--- src/rtl/msdap_pkg.sv ---
// Shared definitions for the MSDAP output stage: shifter states, default
// geometry and channel indices.
package msdap_pkg;

  localparam int unsigned MSDAP_OUT_WIDTH = 40;
  localparam int unsigned MSDAP_NUM_CH    = 2;

  localparam int unsigned CH_L = 0;
  localparam int unsigned CH_R = 1;

  typedef enum logic [1:0] {
    S_IDLE  = 2'd0,
    S_SHIFT = 2'd1,
    S_GAP   = 2'd2
  } shift_state_e;

  // Counter width able to hold 0..n-1, never narrower than one bit.
  function automatic int unsigned clog2_min1(input int unsigned n);
    return (n <= 1) ? 1 : $clog2(n);
  endfunction

endpackage

--- src/rtl/msdap_word_fifo.sv ---
// Synchronous frame FIFO with occupancy count; single-cycle push and pop,
// pointers wrap modulo DEPTH so any DEPTH >= 1 works.
module msdap_word_fifo
  import msdap_pkg::*;
#(
  parameter int unsigned W     = MSDAP_OUT_WIDTH * MSDAP_NUM_CH,
  parameter int unsigned DEPTH = 4
) (
  input  logic                         i_clk,
  input  logic                         i_clr,
  input  logic                         i_push,
  input  logic                         i_pop,
  input  logic [W-1:0]                 i_data,
  output logic [W-1:0]                 o_data,
  output logic [$clog2(DEPTH+1)-1:0]   o_level,
  output logic                         o_full,
  output logic                         o_empty
);

  localparam int unsigned PW = clog2_min1(DEPTH);
  localparam int unsigned LW = $clog2(DEPTH + 1);

  logic [W-1:0]  r_mem [DEPTH];
  logic [PW-1:0] r_wr_ptr;
  logic [PW-1:0] r_rd_ptr;
  logic [LW-1:0] r_level;
  logic          w_push;
  logic          w_pop;

  function automatic logic [PW-1:0] f_next(input logic [PW-1:0] p);
    return (p == PW'(DEPTH - 1)) ? '0 : p + 1'b1;
  endfunction

  assign o_full  = (r_level == LW'(DEPTH));
  assign o_empty = (r_level == '0);
  assign w_push  = i_push & ~o_full;
  assign w_pop   = i_pop & ~o_empty;
  assign o_data  = r_mem[r_rd_ptr];
  assign o_level = r_level;

  always_ff @(posedge i_clk) begin
    if (w_push) begin
      r_mem[r_wr_ptr] <= i_data;
    end
  end

  always_ff @(posedge i_clk) begin
    if (i_clr) begin
      r_wr_ptr <= '0;
      r_rd_ptr <= '0;
      r_level  <= '0;
    end else begin
      if (w_push) r_wr_ptr <= f_next(r_wr_ptr);
      if (w_pop)  r_rd_ptr <= f_next(r_rd_ptr);
      case ({w_push, w_pop})
        2'b10:   r_level <= r_level + 1'b1;
        2'b01:   r_level <= r_level - 1'b1;
        default: r_level <= r_level;
      endcase
    end
  end

endmodule

--- src/rtl/msdap_out_serializer.sv ---
// Multi-channel bit-serial output stage: buffers parallel frames and shifts
// each channel out in lock-step on SCLK, framed by OutReady.
module msdap_out_serializer
  import msdap_pkg::*;
#(
  parameter int unsigned NUM_CH    = MSDAP_NUM_CH,
  parameter int unsigned WIDTH     = MSDAP_OUT_WIDTH,
  parameter int unsigned DEPTH     = 4,
  parameter int unsigned GAP       = 0,
  parameter bit          LSB_FIRST = 1'b0
) (
  input  logic                         SCLK,
  input  logic                         Reset,
  input  logic                         Flush,
  input  logic                         WordValid,
  output logic                         WordReady,
  input  logic [NUM_CH*WIDTH-1:0]      WordData,
  output logic [NUM_CH-1:0]            SerialOut,
  output logic                         OutReady,
  output logic                         Overflow,
  output logic [$clog2(DEPTH+1)-1:0]   Level
);

  localparam int unsigned FW      = NUM_CH * WIDTH;
  localparam int unsigned BW      = clog2_min1(WIDTH);
  localparam int unsigned GW      = clog2_min1(GAP);
  localparam bit          HAS_GAP = (GAP > 0);

  shift_state_e r_state;
  shift_state_e w_state_nxt;

  logic [FW-1:0]     r_sr;
  logic [FW-1:0]     w_sr_nxt;
  logic [FW-1:0]     w_sr_shift;
  logic [BW-1:0]     r_bitcnt;
  logic [BW-1:0]     w_bitcnt_nxt;
  logic [GW-1:0]     r_gapcnt;
  logic [GW-1:0]     w_gapcnt_nxt;
  logic [NUM_CH-1:0] r_serial;
  logic [NUM_CH-1:0] w_serial_nxt;
  logic              r_outready;
  logic              w_outready_nxt;
  logic              r_overflow;

  logic              w_clr;
  logic              w_push;
  logic              w_load;
  logic              w_last;
  logic              w_gap_done;
  logic              w_fifo_full;
  logic              w_fifo_empty;
  logic [FW-1:0]     w_fifo_dout;

  assign w_clr      = Reset | Flush;
  assign WordReady  = ~w_fifo_full;
  assign w_push     = WordValid & WordReady & ~Flush;
  assign w_last     = (r_bitcnt == BW'(WIDTH - 1));
  assign w_gap_done = (r_gapcnt == '0);

  msdap_word_fifo #(
    .W     (FW),
    .DEPTH (DEPTH)
  ) u_fifo (
    .i_clk   (SCLK),
    .i_clr   (w_clr),
    .i_push  (w_push),
    .i_pop   (w_load),
    .i_data  (WordData),
    .o_data  (w_fifo_dout),
    .o_level (Level),
    .o_full  (w_fifo_full),
    .o_empty (w_fifo_empty)
  );

  always_ff @(posedge SCLK) begin
    if (w_clr) r_state <= S_IDLE;
    else       r_state <= w_state_nxt;
  end

  // The final GAP cycle loads directly, so word period is exactly WIDTH+GAP.
  always_comb begin
    w_state_nxt = r_state;
    w_load      = 1'b0;
    case (r_state)
      S_IDLE: begin
        if (!w_fifo_empty) begin
          w_state_nxt = S_SHIFT;
          w_load      = 1'b1;
        end
      end
      S_SHIFT: begin
        if (w_last) begin
          if (HAS_GAP) begin
            w_state_nxt = S_GAP;
          end else if (!w_fifo_empty) begin
            w_state_nxt = S_SHIFT;
            w_load      = 1'b1;
          end else begin
            w_state_nxt = S_IDLE;
          end
        end
      end
      S_GAP: begin
        if (w_gap_done) begin
          if (!w_fifo_empty) begin
            w_state_nxt = S_SHIFT;
            w_load      = 1'b1;
          end else begin
            w_state_nxt = S_IDLE;
          end
        end
      end
      default: w_state_nxt = S_IDLE;
    endcase
  end

  always_comb begin
    w_sr_shift = '0;
    for (int unsigned c = 0; c < NUM_CH; c++) begin
      if (LSB_FIRST) w_sr_shift[c*WIDTH +: WIDTH] = r_sr[c*WIDTH +: WIDTH] >> 1;
      else           w_sr_shift[c*WIDTH +: WIDTH] = r_sr[c*WIDTH +: WIDTH] << 1;
    end
  end

  always_comb begin
    w_sr_nxt     = r_sr;
    w_bitcnt_nxt = r_bitcnt;
    w_gapcnt_nxt = r_gapcnt;
    if (w_load) begin
      w_sr_nxt     = w_fifo_dout;
      w_bitcnt_nxt = '0;
    end else begin
      case (r_state)
        S_SHIFT: begin
          if (w_last) begin
            w_sr_nxt     = '0;
            w_bitcnt_nxt = '0;
            if (HAS_GAP) w_gapcnt_nxt = GW'(GAP - 1);
          end else begin
            w_sr_nxt     = w_sr_shift;
            w_bitcnt_nxt = r_bitcnt + 1'b1;
          end
        end
        S_GAP: begin
          if (!w_gap_done) w_gapcnt_nxt = r_gapcnt - 1'b1;
        end
        default: ;
      endcase
    end
  end

  always_comb begin
    w_outready_nxt = (w_state_nxt == S_SHIFT);
    w_serial_nxt   = '0;
    for (int unsigned c = 0; c < NUM_CH; c++) begin
      if (LSB_FIRST) w_serial_nxt[c] = w_outready_nxt & w_sr_nxt[c*WIDTH];
      else           w_serial_nxt[c] = w_outready_nxt & w_sr_nxt[c*WIDTH + WIDTH - 1];
    end
  end

  always_ff @(posedge SCLK) begin
    if (w_clr) begin
      r_sr       <= '0;
      r_bitcnt   <= '0;
      r_gapcnt   <= '0;
      r_serial   <= '0;
      r_outready <= 1'b0;
      r_overflow <= 1'b0;
    end else begin
      r_sr       <= w_sr_nxt;
      r_bitcnt   <= w_bitcnt_nxt;
      r_gapcnt   <= w_gapcnt_nxt;
      r_serial   <= w_serial_nxt;
      r_outready <= w_outready_nxt;
      r_overflow <= r_overflow | (WordValid & ~WordReady);
    end
  end

  assign SerialOut = r_serial;
  assign OutReady  = r_outready;
  assign Overflow  = r_overflow;

endmodule

--- config.mk ---
export PLATFORM = ihp-sg13g2
export DESIGN_NAME = msdap_out_serializer
export DESIGN_NICKNAME = d
export VERILOG_FILES = /design/src/rtl/msdap_pkg.sv /design/src/rtl/msdap_word_fifo.sv /design/src/rtl/msdap_out_serializer.sv
export SDC_FILE = /design/constraint.sdc
export NUM_CORES = 1
export LEC_CHECK = 0
export BUFFER_PORTS_ARGS = -buffer_cell sg13g2_buf_2
export CORE_UTILIZATION = 44
export DETAILED_ROUTE_END_ITERATION = 16
export MAX_ROUTING_LAYER = Metal4
export PLACE_DENSITY_LB_ADDON = 0.25
export SLEW_MARGIN = 15
export SYNTH_ARGS = -nofsm -noshare
export SYNTH_HDL_FRONTEND = slang
export SYNTH_SLANG_ARGS = --single-unit
--- constraint.sdc ---
create_clock -name SCLK -period 1.27 [get_ports SCLK]
set_input_delay 0.0635 -clock SCLK [delete_from_list [all_inputs] [get_ports SCLK]]
set_output_delay 0.0635 -clock SCLK [all_outputs]
set_load 0.05 [all_outputs]
==> metrics.txt, run 1 <==
Clk Latency, worst-skew pair=just under 0.3 ns; Final Util=0.563; Mean Syn Cell Area=~26 sq um; gpl congestion=0.575; largest family of logic cells by synthesized area=multiplexers; post-place setup slack=-0.119 ns; synthesized instance count=1328; Synth Register Bits=417; fin cells=2088; Detail Placement HPWL=44.6 mm; GRT Overall Usage=0.110; relative slew slack=0.912; CP startpoint kind=register; Max Fclk=0.807 GHz; Avg Vias per Cell=about 6; MaxCap Viol Count=0; Die Width=316 um; leakage power figure=2500 nW; area grow syn2layout=27.2%; multiplexer area fraction after synthesis=0.255; top_reg_cell synth=dfrbpq_1; sequential fraction of the synthesis area=0.587; Max Fanout on Critical Path=4; simple-gate share of the synthesized area=0.0145; share of layout cells above drive strength 1=0.158; Compound-Gate Fraction of Synth Area=0.0930; actual slew at the worst max-slew pin=0.220 ns; Initial DRC Count=555; first-pass GRT wire length=94.5 mm; H-tree depth=3; WHS=roughly 0.096 ns; vias in the first global route=~13000; clk slew on worst S/H paths=around 0.030 ns; peak supply drop=16.3 mV; Avg WL per Cell=29.2 um; number of diodes=0; core box area=78500 sq um; largest net degree at the start of global routing=9; CTS Buf Count=62; Die Y=between 300 and 400 um; IO Port Bufs=91; xor and xnor area share after synthesis=0.00334; Layout Skew=0.00826 ns; Fin. Hold Viols=0; Residual DRC=0; area of the mapped netlist=between 30000 and 40000 sq um; die area=approximately 100000 sq um; Worst EP arrival=between 1 and 1.5 ns; worst min path class=input port to register; setup slack after layout=0.0304 ns; CP endpoint kind=register; Commonest cells post-synth=417 x dfrbpq_1, 320 x mux2_1, 159 x o21ai_1; via count=between 10000 and 15000; n_taps=0; outcome=completed; WHS Path Cells=5; PwrDens=~760 nW/um^2; # rows=74; I/O pins=about 90; total chip power=33.5 mW; antenna viol nets, final=0; most numerous cell in the Yosys netlist=dfrbpq_1; worst-case reg-to-reg path depth=7; Critical Path RT=1.44 ns; fin crit share=0.976; root buf cell=buf_16; Placed Instances=approximately 1900; clock buffer depth=3; crit path time final=1.24 ns; layout net count=2169; final wirelength=between 60 and 70 mm; CTS tree=built; RSZ-0062 raised after global routing=true; largest area contributor in the netlist=dfrbpq_1; post-synth top area share=0.587; grt total ovfl=0; initial antenna violation count=0; setup violators final=0; Distinct cells, synth=32; Synth area leaders=dfrbpq_1 59%, mux2_1 17%, mux4_1 8.8%; initial core utilization=0.443; DRT Pass-1 Iters=4; pins over their fanout limit=0; Max Slew Vio Count=0; Synth Warn #=1; Setup Crit Path Kind=register to register; Sink Count=417
## metrics by stage
step	setup TNS, ns	area (sq um)
after floorplan	0	37800
after global placement	-3.07	39400
after detailed placement	-4.82	39400
after CTS	0	43800
after global routing	-0.203	44300
final	0	44300
## layout by cell type (no fill, tap or decap), types with 3 or more instances in the layout
cell type,instances
a21oi_1,65
a21oi_2,23
a22oi_1,78
buf_1,84
buf_16,73
buf_2,131
buf_4,53
buf_8,35
dfrbpq_1,411
dfrbpq_2,6
dlygate4sd3_1,81
inv_1,7
mux2_1,320
mux4_1,80
nand2_1,9
nand2b_1,5
nand3_1,9
nor2_1,14
o21ai_1,159
tiehi,417
xnor2_1,5
xor2_1,3
## what timing repair did
action | in CTS | in global routing
endpoints found under the setup margin | 69 | 280
hold buffers | 81 | 0
hold endpoints to repair | 321 | 0
pin swaps | 5 | 13
gates resized for setup | 6 | 51
setup buffers | 6 | 19
## routing by layer
layer / part of all wire / vias to the layer above / track usage / routed length, um
Metal1: - / 6513 / - / -
Metal2: 0.56 / 5605 / 0.201 / 33900
Metal3: 0.42 / 213 / 0.124 / 25900
Metal4: 0.018 / 0 / 0 / 1130
Metal5: 0 / - / - / 0
## path summary, 6_finish.rpt
check,slack [ns],end,start
worst max-delay path,0.03,u_fifo.o_level[1]$_SDFFE_PP0P_,r_bitcnt[1]$_SDFFE_PP0P_
worst min-delay path,0.1,r_sr[75]$_SDFFE_PP0P_,Reset
worst max register to register,0.03,u_fifo.o_level[1]$_SDFFE_PP0P_,r_bitcnt[1]$_SDFFE_PP0P_
worst min register to register,0.29,Overflow$_SDFF_PP0_,Overflow$_SDFF_PP0_
## critical path, cell delays in order, from the launching register on
cell	delay [ns]
dfrbpq_2	0.19
nand3_1	0.10
or3_1	0.21
buf_2	0.10
buf_4	0.09
a221oi_1	0.22
or3_1	0.16
a21oi_1	0.05
## where the power goes
| part | switching (mW) | total [mW] | internal [mW] |
|---|---|---|---|
| Combinational | 0.964 | 2.33 | 1.36 |
| Clock | 3.83 | 11.4 | 7.55 |
| Sequential | 0.408 | 19.7 | 19.3 |
## sequential cells by signal, summed over array words and instances (netlist names), named ones only
register         cells
u_fifo.r_wr_ptr      2
SerialOut            2
OutReady             1
u_fifo.r_rd_ptr      2
r_sr                78
u_fifo.o_level       3
u_fifo.r_mem       320
Overflow             1
r_bitcnt             6
## kinds of logic (layout without fill, tap and decap cells)
| group | after synthesis | after routing |
|---|---|---|
| AO/OA/AOI/OAI | 327 | 327 |
| XOR/XNOR | 8 | 8 |
| buffers and inverters | 120 | 464 |
| flip-flops | 417 | 417 |
| multiplexers | 400 | 400 |
| other | 1 | 417 |
| AND/OR/NAND/NOR | 55 | 55 |
## area by class of cell
class                   count  area (sq um)
fillers                  3872         34300
flip-flops and latches    417         20400
multi-input cells         790         12700
repair buffers            391          5030
tie cells                 417          3030
clock buffers              66          2990
inverters                   6          32.7
clock inverters             1          5.44
Note: power is estimated with default switching activity, not from simulation.
==> run 2, diff against run 1 <==
--- a/config.mk
+++ b/config.mk
@@ -7,6 +7,7 @@
 export LEC_CHECK = 0
 export BUFFER_PORTS_ARGS = -buffer_cell sg13g2_buf_2
 export CORE_UTILIZATION = 44
+export CTS_BUF_LIST = sg13g2_buf_4 sg13g2_buf_8
 export DETAILED_ROUTE_END_ITERATION = 16
 export MAX_ROUTING_LAYER = Metal4
 export PLACE_DENSITY_LB_ADDON = 0.25
==> run 2 against run 1 <==
Flip-flop and latch count unchanged. Fmax decreased by 0.49%. Via count decreased by 0.24%. Combinational power about the same. Sequential share of layout area increased by 1.4 points. Final cell count increased by 0.14%. Worst setup slack got worse by 0.0061 ns. First-iteration DRC count increased by 8.5%. Worst hold slack got worse by 0.025 ns. Critical endpoint unchanged. Highest routed layer unchanged.
==> metrics.txt, run 2 (synthesis results as in run 1) <==
CP endpoint kind=register; Initial DRC Count=602 (+8.5%); share of layout cells above drive strength 1=0.157 (-0.000226); setup violators final=0 (unchanged); initial core utilization=0.443 (unchanged); Worst EP arrival=1.45 ns (+0.05 ns); CTS tree=built; I/O pins=92 (unchanged); Avg Vias per Cell=5.88 (-0.38%); n_taps=0 (unchanged); worst min path class=input port to register; leakage power figure=2530 nW (+1.3%); most frequent cells in the layout=417 x tiehi, 410 x dfrbpq_1, 320 x mux2_1, 159 x o21ai_1, 135 x buf_2; actual slew at the worst max-slew pin=0.225 ns (+0.00560 ns); Final Util=0.547 (-0.0168); die area=99900 sq um (unchanged); most common cell after layout, fill and taps aside=tiehi; CP startpoint kind=register; sequential cell area=20400 sq um (about the same); outcome=completed; core box area=78500 sq um (unchanged); relative slew slack=0.910 (-0.00223); post-place setup slack=-0.119 ns (unchanged); RSZ-0062 raised after global routing=true; fin crit share=0.981 (+0.00479); PwrDens=677 nW/um^2 (-10%); Clk Latency, worst-skew pair=0.32 ns (+0.03 ns); gpl congestion=0.575 (unchanged); Max Fanout on Critical Path=4 (unchanged); Fill cells=4019 (+3.8%); Fin. Hold Viols=0 (unchanged); fin area=42900 sq um (-3.0%); grt total ovfl=0 (unchanged); number of diodes=0 (unchanged); fin cells=2091 (+0.14%); Placed Instance Area=39400 sq um (unchanged); IO Port Bufs=91 (unchanged); Biggest register=u_fifo.r_mem; root buf cell=buf_8; peak supply drop=10.9 mV (-33%); # rows=74 (unchanged); worst path cell trace=nand3_1, or3_1, buf_1, buf_2, a221oi_1, or3_1, a21oi_1; crit path time final=1.25 ns (+0.00609 ns); GRT Overall Usage=0.108 (-0.00142); max incr delay on CP=0.23 ns (about the same); Crit-path slowest cell=a221oi_1; initial antenna violation count=0 (unchanged); Critical Path RT=1.47 ns (+0.03 ns); setup slack after layout=0.0243 ns (-0.00609 ns); via count=12302 (-0.24%); Placed Instances=1915 (unchanged); Residual DRC=0 (unchanged); DRT Pass-1 Iters=5 (+1); Setup Crit Path Kind=register to register; Regs by FF count=u_fifo.r_mem (320), r_sr (78), r_bitcnt (6); Sink Count=417 (unchanged); Layout Skew=0.0146 ns (+0.00629 ns); antenna viol nets, final=0 (unchanged); max reg flops=320 (unchanged); clk slew on worst S/H paths=0.03 ns (about the same); Multi-input gate area=12700 sq um (about the same); first-pass GRT wire length=93.5 mm (-1.0%); H-tree depth=3 (unchanged); Avg WL per Cell=28.8 um (-1.4%); Die Y=316 um (unchanged); MaxCap Viol Count=0 (unchanged); CTS Buf Count=62 (unchanged); Die Width=316 um (unchanged); most frequent CP cell=or3_1; clock buffer depth=3 (unchanged); vias in the first global route=13417 (-0.28%); Detail Placement HPWL=44.6 mm (unchanged); layout net count=2172 (+0.14%); Max Slew Vio Count=0 (unchanged); area grow syn2layout=23.4%; final wirelength=60.2 mm (-1.2%); largest net degree at the start of global routing=9 (unchanged); Max Fclk=0.803 GHz (-0.49%); pins over their fanout limit=0 (unchanged)
-- run 2: changes by cell type in the layout (fill, tap and decap cells not counted), sizes merged --
| cell | change |
|---|---|
| buf | +1 |
| dlygate4sd3 | +1 |
| inv | +1 |
-- run 2: worst max-delay path, delay by kind of cell (launching register included) --
family | cells | cell delay [ns]
and+or+nand+nor | 3 | 0.45
DFF | 1 | 0.19
buffers and inverters | 2 | 0.20
AOI/OAI and AO/OA | 2 | 0.28
-- run 2: per-stage QoR --
step                hold slack (ns)  power (mW)  setup TNS [ns]
global route                 0.0419        29.9          -0.366
global placement              0.273        21.9           -3.07
CTS                          0.0317        29.1         -0.0517
floorplan                     0.183        21.3               0
detailed placement            0.273        22.0           -4.82
finish                       0.0709        29.1               0
-- run 2: worst paths after layout --
check                           start                              to  slack, ns  cells past startpoint
max reg2reg  r_bitcnt[2]$_SDFFE_PP0P_  u_fifo.o_level[1]$_SDFFE_PP0P_       0.02                      7
min reg2reg       Overflow$_SDFF_PP0_             Overflow$_SDFF_PP0_       0.28                      2
min                             Reset           r_sr[75]$_SDFFE_PP0P_       0.07                      5
max          r_bitcnt[2]$_SDFFE_PP0P_  u_fifo.o_level[1]$_SDFFE_PP0P_       0.02                      7
-- run 2: per-layer routing --
layer,wire length (um),vias to the layer above,global-route usage
Metal5,0,-,-
Metal4,1040,0,0.000854
Metal3,25900,195,0.124
Metal2,33300,5585,0.196
Metal1,-,6522,-
-- run 2: what timing repair did --
| item | 4_1_cts | 5_1_grt |
|---|---|---|
| hold buffers | 82 | 0 |
| resized for setup | 5 | 47 |
| pin swaps | 4 | 12 |
| hold endpoints to repair | 321 | 0 |
| setup buffers | 3 | 24 |
| setup endpoints to repair | 71 | 256 |
| cloned | 0 | 0 |
-- run 2: power by group --
group / switching [mW] / total (mW) / internal [mW]
logic: 0.966 / 2.35 / 1.38
clock network: 3.22 / 7.00 / 3.78
registers: 0.406 / 19.7 / 19.3
-- run 2: final cells by class --
class | instances | area share
timing repair buffer | 394 | 0.120
tie | 417 | 0.0705
sequential | 417 | 0.476
clock inverter | 2 | 0.000549
inverter | 6 | 0.000761
clock buffer | 65 | 0.0357
multi-input combinational | 790 | 0.297
==> run 3, diff against run 2 <==
--- a/config.mk
+++ b/config.mk
@@ -5,6 +5,7 @@
 export SDC_FILE = /design/constraint.sdc
 export NUM_CORES = 1
 export LEC_CHECK = 0
+export ABC_AREA = 1
 export BUFFER_PORTS_ARGS = -buffer_cell sg13g2_buf_2
 export CORE_UTILIZATION = 44
 export CTS_BUF_LIST = sg13g2_buf_4 sg13g2_buf_8
==> constraint.sdc (replaced) <==
create_clock -name SCLK -period 1.36 [get_ports SCLK]
set_input_delay 0.068 -clock SCLK [delete_from_list [all_inputs] [get_ports SCLK]]
set_output_delay 0.068 -clock SCLK [all_outputs]
set_load 0.05 [all_outputs]
==> run 3 against run 2 <==
Wire length up 11%. Synthesized area up 6.8%. Combinational power up 3%. Sequential share of layout area down 0.70 points. Register-to-register slack better by 0.04 ns. First-iteration DRC count up 11%. Utilization down 2.4 points. Sequential power down 7%. Via count up 31%. Design area up 1.4%. Clock skew down 0.0061 ns. Critical path type unchanged.
==> metrics.txt, run 3 <==
Die Width=326 um (+3.0%); area of the mapped netlist=37200 sq um (+6.8%); CP endpoint kind=register; share of layout cells above drive strength 1=0.0919 (-0.0654); gpl congestion=0.599 (+4.3%); Crit path max-delay family=buffers and inverters; die area=106000 sq um (+6.1%); # rows=76 (+2.7%); WHS=0.0244 ns (-0.0465 ns); Synth Register Bits=417 (unchanged); Avg WL per Cell=22.4 um (-22%); Die Y=326 um (+3.0%); layout net count=3060 (+41%); Detail Placement HPWL=50.5 mm (+13%); Layout Skew=0.00850 ns (-0.00605 ns); I/O pins=92 (unchanged); IO Port Bufs=91 (unchanged); largest area contributor in the netlist=dfrbpq_1; Critical Path RT=1.54 ns (+0.07 ns); Commonest cells post-synth=480 x o21ai_1, 417 x dfrbpq_1, 336 x nand2_1; CP startpoint kind=register; Mean Syn Cell Area=16.9 sq um (-36%); worst path cell trace=nor2_2, nand2_2, nand2_2, inv_4, nand3_1, buf_1, buf_2, buf_8, buf_1, nand2_1, o21ai_1; leakage power figure=2690 nW (+6.0%); sequential fraction of the synthesis area=0.550 (-0.0376); peak supply drop=13.6 mV (+25%); most common cell after layout, fill and taps aside=o21ai_1; Placed Instance Area=40700 sq um (+3.3%); fin cells=2980 (+43%); Crit-path slowest cell=dfrbpq_1; top_reg_cell synth=dfrbpq_1; fin crit share=0.949 (-0.0316); total negative slack=0 ns (unchanged); initial core utilization=0.446 (+0.00328); PwrDens=629 nW/um^2 (-7.1%); Clk Latency, worst-skew pair=0.32 ns (about the same); grt total ovfl=0 (unchanged); H-tree depth=3 (unchanged); clk slew on worst S/H paths=0.03 ns (about the same); buffer and inverter count on the worst path=5 (+3); max incr delay on CP=0.18 ns (-0.05 ns); CTS Buf Count=62 (unchanged); DRT Pass-1 Iters=5 (unchanged); RSZ-0062 raised after global routing=true; crit path time final=1.29 ns (+0.0454 ns); post-synth top area share=0.550 (-0.0376); setup violators final=0 (unchanged); Sink Count=417 (unchanged); Avg Vias per Cell=5.40 (-8.1%); number of diodes=0 (unchanged); fin area=43500 sq um (+1.4%); relative slew slack=0.880 (-0.0302); Fin. Hold Viols=0 (unchanged); synthesized instance count=2203 (+66%); Synth area leaders=dfrbpq_1 55%, o21ai_1 12%, nand2_1 6.6%; most frequent cells in the layout=480 x o21ai_1, 417 x dfrbpq_1, 417 x tiehi, 335 x nand2_1, 243 x a21oi_1; vias in the first global route=16996 (+27%); Setup Crit Path Kind=register to register; largest net degree at the start of global routing=9 (unchanged); Residual DRC=0 (unchanged); area grow syn2layout=17.2%; Max Fclk=0.775 GHz (-3.5%); clock buffer depth=3 (unchanged); core box area=83300 sq um (+6.0%); Initial DRC Count=667 (+11%); root buf cell=buf_8; Worst EP arrival=1.47 ns (+0.02 ns); MaxCap Viol Count=0 (unchanged); Max Fanout on Critical Path=8 (+4); n_taps=0 (unchanged); first-pass GRT wire length=107 mm (+14%); GRT Overall Usage=0.113 (+0.00466); Synth Warn #=1 (unchanged); via count=16105 (+31%); final wirelength=66.8 mm (+11%); worst min path class=input port to register; Regs by FF count=u_fifo.r_mem (320), r_sr (78), r_bitcnt (6); initial antenna violation count=0 (unchanged); Biggest register=u_fifo.r_mem; Max Slew Vio Count=0 (unchanged); CTS tree=built; pins over their fanout limit=0 (unchanged); outcome=completed; antenna viol nets, final=0 (unchanged); max reg flops=320 (unchanged); actual slew at the worst max-slew pin=0.301 ns (+0.0758 ns); Distinct cells, synth=26 (-19%); most numerous cell in the Yosys netlist=o21ai_1; Placed Instances=2835 (+48%)
run 3: changes by cell type after synthesis, sizes merged, moves of 64 or more:
cell,change
a21o,+80
a21oi,+155
a22oi,-77
buf,+64
inv,+170
mux2,-320
mux4,-80
nand2,+334
nand2b,+157
nand3,+81
o21ai,+321
run 3: logic make-up (layout without fill, tap and decap cells):
| kind of cell | Yosys count | in the layout | synth area share |
|---|---|---|---|
| and+or+nand+nor | 626 | 626 | 0.137 |
| buffers and inverters | 354 | 715 | 0.108 |
| DFF | 417 | 417 | 0.550 |
| AOI/OAI and AO/OA | 804 | 804 | 0.204 |
| other | 1 | 417 | 0.000195 |
| xor gates and xnor gates | 1 | 1 | 0.000391 |
run 3: cell type report:
type	count	area (sq um)
clock buffers	65	1530
clock inverters	3	23.6
fillers	4784	39700
inverters	176	974
multi-input cells	1431	12700
flip-flops and latches	417	20400
tie cells	417	3030
repair buffers	471	4870
run 3: worst register-to-register path: cells and delay by family (launching register included):
family          cells  stage delay (ns)
compound gates      1             0.05
simple gates        5             0.39
flops               1             0.18
buf+inv             5             0.53
run 3: timing repair:
action | CTS | global route
pin swaps | 0 | 2
resized for setup | 2 | 25
setup endpoints to repair | 4 | 132
setup buffers | 0 | 5
endpoints found under the hold margin | 277 | 0
hold buffers | 72 | 0
run 3: final timing paths:
check	from	end	slack, ns	cells after the start
worst min register to register	u_fifo.r_mem[1][53]$_DFFE_PP_	u_fifo.r_mem[1][53]$_DFFE_PP_	0.29	2
worst min-delay path	WordData[39]	u_fifo.r_mem[1][39]$_DFFE_PP_	0.02	3
worst max register to register	u_fifo.o_level[1]$_SDFFE_PP0P_	u_fifo.r_mem[2][20]$_DFFE_PP_	0.07	11
worst max-delay path	u_fifo.o_level[1]$_SDFFE_PP0P_	u_fifo.r_mem[2][20]$_DFFE_PP_	0.07	11
run 3: report_power, final:
part / total, mW / switching (mW) / internal (mW)
sequential: 18.3 / 0.359 / 18.0
clock: 6.62 / 3.09 / 3.53
combinational: 2.42 / 1.31 / 1.11
run 3: per-layer routing:
metal	routed length, um	track usage	part of all wire
Metal5	0	-	0
Metal4	1070	0.000721	0.016
Metal3	30100	0.135	0.45
Metal2	35700	0.197	0.53
run 3: metrics by stage:
step	worst slack (ns)	total power [mW]	utilization
6_report	0.0689	27.4	0.523
5_1_grt	-0.0159	28.3	0.523
4_1_cts	0.00454	27.5	0.521
3_5_place_dp	-0.00582	20.8	0.488
3_3_place_gp	-0.00682	20.7	0.488
2_1_floorplan	0.0440	20.2	-
